## src/rtl/dac_share_arbiter.sv

```systemverilog
// Two-source round-robin arbiter feeding one spi2dac/pwm path with a hold-off per transfer.
// Define DAC_ARB_FIXED_PRIO_EN to make source 0 always win a contest instead of alternating.
module dac_share_arbiter #(
   parameter int DATA_W      = 10,
   parameter int XFER_CYCLES = 1000,
   parameter int CNT_W       = 10
) (
   input  logic              sysclk,
   input  logic              reset,
   input  logic [1:0]        req_valid,
   input  logic [DATA_W-1:0] req_data0,
   input  logic [DATA_W-1:0] req_data1,
   output logic [1:0]        req_ready,
   output logic [DATA_W-1:0] dac_data,
   output logic              dac_load,
   output logic              grant_id,
   output logic              busy
);

   typedef enum logic [1:0] {
      IDLE = 2'd0,
      LOAD = 2'd1,
      BUSY = 2'd2
   } state_t;

   state_t            state_q, state_d;
   logic [CNT_W-1:0]  cnt_q, cnt_d;
   logic              last_grant_q, last_grant_d;
   logic [DATA_W-1:0] data_q, data_d;
   logic              grant_q, grant_d;
   logic              load_q;
   logic              busy_q;
   logic              winner_s;

   // Contest winner among the currently valid sources
   always_comb begin
      winner_s = 1'b0;
      case (req_valid)
         2'b01:   winner_s = 1'b0;
         2'b10:   winner_s = 1'b1;
         2'b11: begin
`ifdef DAC_ARB_FIXED_PRIO_EN
            winner_s = 1'b0;
`else
            winner_s = ~last_grant_q;
`endif
         end
         default: winner_s = 1'b0;
      endcase
   end

   // Next-state, handshake and counter control
   always_comb begin
      state_d      = state_q;
      cnt_d        = cnt_q;
      last_grant_d = last_grant_q;
      data_d       = data_q;
      grant_d      = grant_q;
      req_ready    = 2'b00;
      case (state_q)
         IDLE: begin
            if (!reset && (req_valid != 2'b00)) begin
               req_ready    = winner_s ? 2'b10 : 2'b01;
               data_d       = winner_s ? req_data1 : req_data0;
               grant_d      = winner_s;
               last_grant_d = winner_s;
               state_d      = LOAD;
            end else begin
               state_d = IDLE;
            end
         end
         LOAD: begin
            cnt_d   = CNT_W'(XFER_CYCLES - 1);
            state_d = BUSY;
         end
         BUSY: begin
            // Counter is only reloaded in LOAD and halts at zero, so it never wraps
            if (cnt_q == {CNT_W{1'b0}}) begin
               state_d = IDLE;
            end else begin
               cnt_d = cnt_q - CNT_W'(1);
            end
         end
         default: state_d = IDLE;
      endcase
   end

   // State and registered outputs; reset aborts any transfer in flight
   always_ff @(posedge sysclk) begin
      if (reset) begin
         state_q      <= IDLE;
         cnt_q        <= {CNT_W{1'b0}};
         last_grant_q <= 1'b1;
         data_q       <= {DATA_W{1'b0}};
         grant_q      <= 1'b0;
         load_q       <= 1'b0;
         busy_q       <= 1'b0;
      end else begin
         state_q      <= state_d;
         cnt_q        <= cnt_d;
         last_grant_q <= last_grant_d;
         data_q       <= data_d;
         grant_q      <= grant_d;
         load_q       <= (state_d == LOAD);
         busy_q       <= (state_d != IDLE);
      end
   end

   assign dac_data = data_q;
   assign dac_load = load_q;
   assign grant_id = grant_q;
   assign busy     = busy_q;

endmodule

```

## config.mk

```make
export PLATFORM = asap7
export DESIGN_NAME = dac_share_arbiter
export DESIGN_NICKNAME = d
export VERILOG_FILES = /design/src/rtl/dac_share_arbiter.sv
export SDC_FILE = /design/constraint.sdc
export NUM_CORES = 1
export LEC_CHECK = 0
export ABC_AREA = 1
export BUFFER_PORTS_ARGS = -buffer_cell BUFx2_ASAP7_75t_R
export CORE_ASPECT_RATIO = 0.8
export CORE_MARGIN = 2
export CORE_UTILIZATION = 58
export CORNER = TC
export DETAILED_ROUTE_END_ITERATION = 12
export PLACE_DENSITY = 0.86
export SLEW_MARGIN = 20
export SYNTH_ARGS = -nofsm -noshare
export SYNTH_HDL_FRONTEND = slang
export SYNTH_SLANG_ARGS = --single-unit
```

## constraint.sdc

```tcl
# times in ps, capacitances in fF
create_clock -name sysclk -period 500 [get_ports sysclk]
set_clock_uncertainty 5 [all_clocks]
set_input_delay 75 -clock sysclk [delete_from_list [all_inputs] [get_ports sysclk]]
set_output_delay 75 -clock sysclk [all_outputs]
set_load 1 [all_outputs]
```

* After elaboration in Yosys (flattened, before gate mapping)
Index checks and enable logic that the tools add are counted.
Storage, ports and cells: register bits 26, bits of input ports 24, output and inout bits 15, logic and storage cells 34
Cells by class: $add $sub $neg 1, equality and inequality tests 6, multiplexer cells 10, bitwise gates (word level) 1, reduce and logical (&&, ||, !) cells 9
Operators with widths (count):
- 2-to-1 mux 10 bit | 2
- case mux 10 bit (2 select lines) | 1
- zero test 10 bit | 1
- subtractor 10 x 1 -> 10 bit (second input constant) | 1
- 2-to-1 mux 2 bit | 4
- == test 2 bit (second input constant) | 3
- case mux 2 bit (3 select lines) | 1
- nonzero test 2 bit | 3
- == test 2 x 1 -> 1 bit (second input constant) | 2
- AND reduction 2 bit | 2
- zero test 2 bit | 1
- inequality test 2 bit (second input constant) | 1
- case mux 1 bit (2 select lines) | 1
- logical AND 1 bit | 1
- zero test 1 bit | 1
- 2-to-1 mux 1 bit | 1
- inverter 1 bit | 1

* Logic depth before layout (Yosys ltp)
Gate-level depths: netlist of the first run.
depth after elaboration 5, mapped depth 7

* Least setup slack after synthesis of the first run
No wires, ideal clock.
path kind input-to-output, start point in req_valid[0], end point out req_ready[0], data arrival time 178.2 ps, data required time 420.0 ps, setup slack 241.8 ps, stages on the path 5, path buffers 1, cell sequence INVx1 OA21x2 INVx1 BUFx3 AND2x2
Between the ends: longest elaborated chain between the ends 5, elaborated cells between the ends (all ways) 8, classes of those cells 2 x eq/ne; 4 x mux; 2 x reduce/logical
RTL lines:
- start, declared | RTL line 10 | input logic [1:0] req_valid,
- == test 2 bit | RTL line 38 | case (req_valid)
- case mux 1 bit (2 select lines) | RTL line 38
- 2-to-1 mux 2 bit | RTL line 63 | req_ready = winner_s ? 2'b10 : 2'b01;
- 2-to-1 mux 2 bit (*) | RTL line 62 | if (!reset && (req_valid != 2'b00)) begin
- 2-to-1 mux 2 bit (*) | RTL line 60 | case (state_q)
- end, declared | RTL line 13 | output logic [1:0] req_ready,
Every way passes the cells marked *; elsewhere a longest branch is shown, timed or not.

* Final worst setup path of the first run
start point reg last_grant_q, end point out req_ready[0]
Between the ends: longest elaborated chain between the ends 5
RTL lines:
- start, declared | RTL line 28 | logic last_grant_q, last_grant_d;
- start signal, assigned | RTL line 101 | last_grant_q <= last_grant_d;
- inverter 1 bit | RTL line 45 | winner_s = ~last_grant_q;
- case mux 1 bit (2 select lines) | RTL line 38
- 2-to-1 mux 2 bit | RTL line 63
- 2-to-1 mux 2 bit | RTL line 62
- 2-to-1 mux 2 bit | RTL line 60
Every way passes these cells.

==> run_results.csv, run 1 <==
group,metric,value,unit
run_status,outcome,"complete, no violations",
synth,syn-mean-instance-area,0.1215,µm²
synth,synth.top_cell.area_share,35.29,%
final_layout,mostFrequentLayoutCells,"BUFx2, NAND2x1, INVx1, DFFHQNx1, AOI21x1",
timing,layout_min_cycle_time,380.6,ps
synth,synth_area_leaders,"DFFHQNx1, NAND2x1, AOI21x1",
routing,routed_wirelength,383,µm
routing,drt_iter0_drc,14,
synth,synth_comb_area_leader,"simple AND/OR/NAND/NOR gates",
timing,hold_viol,0,
clock_tree,h-tree-depth,1,
final_layout,final_common_cell,"BUFx2",
critical_path,cp_slowest_cell,"DFFHQNx1",
routing,drtAntennaViolNets,0,
timing,drv_slew,0,
placement,port_buffers,38,
synth,synthesis.area,20.66,µm²
floorplan,dieArea,99.66,µm²
clock_tree,cts_root_buffer,"BUFx2",
critical_path,start_kind,"flop",
timing,period_share,76.13,%
critical_path,path_delay_family,"buffers and inverters",
placement,gp_congestion,0.5085,
clock_tree,postCtsSetupBuffers,0,
critical_path,critical_path_class,"reg2out",
synth,yosysWarningCount,1,
power,p_per_area,6864,nW/µm²
timing,worst_slack,119.4,ps
final_layout,drive_gt1_share,29.61,%
clock_tree,cts_sinks,25,
synth,synth.distinct_cells,22,
synth,synth_nets,194,
routing,viasPerCell,5.959,
clock_tree,cts_max_path_buffers,2,
timing,rsz0062_at_grt,"no",
critical_path,cp_data_arrival_time,301,ps
global_routing,grt_max_degree,23,
power,vdd_drop_max,2.332,mV
power,total_leakage_power,19.52,nW
synth,synth.largest_area_cell,"DFFHQNx1",
synth,ys_seq_area_share,35.29,%
floorplan,die_height,9.338,µm
routing,dr.pass1.iters,2,
final_layout,diodes,0,
floorplan,io_pins,39,
clock_tree,path_clk_slew,45,ps
clock_tree,clock_latency,51,ps
worst_hold_path,hold_class,"reg2reg",
synth,synthAdderAreaFrac,0,%
synth,synth-simple-area-share,26.89,%
clock_tree,cts_hold_buf,0,
critical_path,worstSetupEndpointType,"output pin",
synth,syn_inst,170,
global_routing,grt_use_total,4.992,%
floorplan,start_util,61.13,%
timing,worst_slew_pin_slew,122.4,ps
global_routing,grt_pass1_vias,1455,
clock_tree,cts.repair.resized,0,
critical_path,crit_buf_inv,2,
critical_path,cp_max_fo,12,
clock_tree,cts_tree,"built",
routing,wl_per_cell,1.570,µm
routing,drc,0,
placement,pre_cts_ws,134.2,ps
clock_tree,numCtsBuffers,3,
critical_path,required,420,ps
timing,fin_setup_tns,0,ps
placement,hpwl,319.9,µm
synth,synth_xor_area_share,2.329,%
synth,synth-compound-area-share,26.82,%
job,cap_violations,0,
global_routing,gr-total-overflow,0,
routing,vias,1454,
floorplan,core_area,33.80,µm²
timing,max_freq,2627,MHz
floorplan,rows,19,
timing,slew_headroom,61.76,%
timing,setup_violations,0,
floorplan,die_x,10.67,µm
final_layout,nets,231,
final_layout,syn_to_final_growth,18.49,%
critical_path,crit_chain,"OA21x2 > INVx1 > AND2x2 > BUFx2",
synth,ys_ff_latch,25,
critical_path,critical_path.max_stage_delay,65,ps
global_routing,grt_pass1_wl,652,µm
## path summary, 6_finish.rpt
check	startpoint	to	slack, ps	depth (start not counted)
worst min register to register	cnt_q[8]	cnt_q[8]	51	1
worst min-delay path	cnt_q[8]	cnt_q[8]	51	1
worst max-delay path	last_grant_q	req_ready[0]	119	4
worst max register to register	cnt_q[0]	cnt_q[8]	230	6
## layer usage
metal / vias up / global-route usage (%) / wire length (µm)
M7: - / 0 / 0
M6: 0 / 0 / 0
M5: 0 / 1.747 / 21
M4: 27 / 3.441 / 44
M3: 80 / 10.03 / 190
M2: 744 / 9.208 / 127
M1: 603 / - / -
## cell families (layout without fill, tap and decap cells)
group | count (synthesis) | in the layout
AO/OA/AOI/OAI | 51 | 51
XOR/XNOR | 3 | 3
buffers and inverters | 34 | 70
flip-flops | 25 | 25
AND/OR/NAND/NOR | 57 | 57
## report_power, final
part | leakage [nW] | internal [mW] | switching (mW)
clock network | 0.512 | 0.0146 | 0.0182
logic | 13.4 | 0.0242 | 0.0351
registers | 5.60 | 0.0694 | 0.00645
total | 19.5 | 0.108 | 0.0598
## registers in the layout, indices dropped and copies added, names as in the netlist
signal,flops
last_grant_q,1
grant_id,1
dac_load,1
cnt_q,10
state_q,1
dac_data,10
busy,1
## cell usage after synthesis, drive strengths merged
| cell | instances |
|---|---|
| INV | 28 |
| AO21 | 15 |
| NAND3 | 2 |
| NOR2 | 7 |
| OAI21 | 11 |
| NOR3 | 1 |
| BUF | 6 |
| AOI21 | 22 |
| DFFHQN | 25 |
| OA21 | 2 |
| OR3 | 1 |
| AND2 | 4 |
| NAND2 | 40 |
| OR2 | 2 |
| XOR2 | 3 |
| AOI211 | 1 |
## worst reg2reg max path, stage by stage (launching register included)
cell and delay [ps]:
DFFHQNx1 81, NAND2x2 37, NOR2x2 28, NAND2x2 25, OAI21x1 26, AND2x4 37
AOI21x1 18
## stage by stage
stage / instances / hold WS [ps] / utilization (%) / power (mW) / area [µm²]
after floorplan: 170 / 49.19 / - / 0.1278 / 20.66
after global placement: 240 / 51.12 / 71.18 / 0.1370 / 24.06
after detailed placement: 240 / 53.15 / 71.18 / 0.1384 / 24.06
after CTS: 244 / 50.77 / 72.43 / 0.1690 / 24.48
after global routing: 244 / 49.89 / 72.43 / 0.1734 / 24.48
final: 244 / 51.02 / 72.43 / 0.1680 / 24.48
## layout make-up
class	instances	area [µm²]
Multi-Input combinational cell	111	11.58
Fill cell	193	9.317
Tap cell	38	1.108
Timing Repair Buffer	38	2.770
Inverter	28	1.312
Clock buffer	4	0.4228
Sequential cell	25	7.290
Note: power is estimated with default switching activity, not from simulation.
==> run 2: changes to the inputs <==
--- a/config.mk
+++ b/config.mk
@@ -9,10 +9,10 @@
 export BUFFER_PORTS_ARGS = -buffer_cell BUFx2_ASAP7_75t_R
 export CORE_ASPECT_RATIO = 0.8
 export CORE_MARGIN = 2
-export CORE_UTILIZATION = 58
+export CORE_UTILIZATION = 48
 export CORNER = TC
 export DETAILED_ROUTE_END_ITERATION = 12
-export PLACE_DENSITY = 0.86
+export PLACE_DENSITY = 0.76
 export SLEW_MARGIN = 20
 export SYNTH_ARGS = -nofsm -noshare
 export SYNTH_HDL_FRONTEND = slang
==> constraint.sdc (replaced) <==
# times in ps, capacitances in fF
create_clock -name sysclk -period 310 [get_ports sysclk]
set_clock_uncertainty 5 [all_clocks]
set_input_delay 46.5 -clock sysclk [delete_from_list [all_inputs] [get_ports sysclk]]
set_output_delay 46.5 -clock sysclk [all_outputs]
set_load 1 [all_outputs]
==> run_results.csv, run 2 (same netlist as run 1, synthesis figures left out) <==
group,metric,value,unit
run_status,outcome,"complete, no violations",
clock_tree,cts_hold_buf,0,
floorplan,dieArea,111.8,µm²
final_layout,fin_util,60.06,%
global_routing,grt_use_total,4.149,%
timing,fin_setup_tns,0,ps
final_layout,fillers,231,
power,total_leakage_power,19.50,nW
placement,dp.cells,246,
critical_path,crit_chain,"OA21x2 > INVx1 > AND2x2 > BUFx2",
clock_tree,clock_latency,50,ps
critical_path,critical_path.max_stage_delay,64,ps
critical_path,cp_slowest_cell,"DFFHQNx1",
critical_path,worstSetupEndpointType,"output pin",
routing,drc,0,
floorplan,rows,21,
critical_path,required,259,ps
final_layout,multi_input_area,11.58,µm²
global_routing,grt_pass1_vias,1464,
worst_hold_path,hold_class,"in2reg",
timing,worst_slew_pin_slew,99.68,ps
timing,max_freq,3521,MHz
routing,dr.pass1.iters,2,
timing,slew_headroom,68.85,%
clock_tree,cts_max_path_buffers,2,
routing,drt_iter0_drc,29,
final_layout,regArea,7.290,µm²
clock_tree,cts_root_buffer,"BUFx2",
final_layout,final_common_cell,"BUFx2",
clock_tree,h-tree-depth,1,
power,power,0.2583,mW
clock_tree,path_clk_slew,41,ps
final_layout,nets,233,
final_layout,stdcell_count,250,
timing,period_share,91.61,%
placement,hpwl,310.5,µm
placement,port_buffers,38,
placement,gp_congestion,0.5120,
critical_path,cp_max_fo,12,
clock_tree,postCtsSetupBuffers,0,
floorplan,core_area,41.03,µm²
routing,viasPerCell,5.872,
final_layout,drive_gt1_share,30.29,%
critical_path,critical_path_class,"reg2out",
routing,vias,1468,
routing,wl_per_cell,1.468,µm
timing,drv_slew,0,
final_layout,mostFrequentLayoutCells,"BUFx2, NAND2x1, INVx1, DFFHQNx1, AOI21x1",
job,cap_violations,0,
clock_tree,cts_tree,"built",
global_routing,gr-total-overflow,0,
floorplan,die_x,11.33,µm
power,vdd_drop_max,3.591,mV
power,p_per_area,10480,nW/µm²
final_layout,diodes,0,
critical_path,cp_data_arrival_time,233,ps
timing,rsz0062_at_grt,"no",
final_layout,syn_to_final_growth,19.27,%
timing,setup_violations,0,
floorplan,die_height,9.867,µm
routing,routed_wirelength,367,µm
timing,layout_min_cycle_time,284.0,ps
clock_tree,numCtsBuffers,3,
timing,hold_viol,0,
global_routing,grt_max_degree,23,
timing,hold_slack,18.86,ps
routing,drtAntennaViolNets,0,
clock_tree,cts_sinks,25,
critical_path,start_kind,"flop",
floorplan,start_util,50.36,%
clock_tree,cts.repair.resized,0,
floorplan,io_pins,39,
global_routing,grt_pass1_wl,614,µm
[run 2: cell types whose count changed in the layout (fill, tap and decap cells not counted), sizes merged]
cell,before,now
BUF,42,44
[run 2: power breakdown]
| group | switching [mW] | leakage, nW | internal (mW) |
|---|---|---|---|
| combinational | 0.0554 | 13.6 | 0.0395 |
| sequential | 0.0104 | 5.60 | 0.112 |
| clock | 0.0277 | 0.273 | 0.0132 |
| total | 0.0935 | 19.5 | 0.165 |
[run 2: stage by stage]
step           instance area, µm²  worst slack, ps
2_1_floorplan               20.66            64.10
3_3_place_gp                24.35            56.09
3_5_place_dp                24.35            50.74
4_1_cts                     24.64            23.40
5_1_grt                     24.64            13.24
6_report                    24.64            26.00
[run 2: layout make-up]
| type | instances | area share [%] |
|---|---|---|
| multi-input cells | 111 | 46.98 |
| flip-flops and latches | 25 | 29.59 |
| repair buffers | 40 | 11.95 |
| inverters | 28 | 5.325 |
| well taps | 42 | 4.970 |
| clock buffers | 4 | 1.183 |
[run 2: critical path, delay by kind of cell (launching register included)]
| family | cells | cell delay, ps |
|---|---|---|
| simple gates | 1 | 27 |
| flops | 1 | 64 |
| compound gates | 1 | 51 |
| buf+inv | 2 | 40 |
[run 2: routing by layer]
layer	vias up	wire [µm]	global-route usage, %
M7	-	0	0
M6	0	0	0
M5	0	27	1.838
M4	32	34	2.768
M3	60	176	8.349
M2	769	129	7.395
M1	607	-	-
[run 2: final timing paths]
kind / start / cells after the start / to / slack, ps
worst max register to register: cnt_q[5] / 6 / busy / 44
worst max-delay path: last_grant_q / 4 / req_ready[0] / 26
worst min-delay path: reset / 4 / cnt_q[5] / 19
worst min register to register: cnt_q[8] / 1 / cnt_q[8] / 49
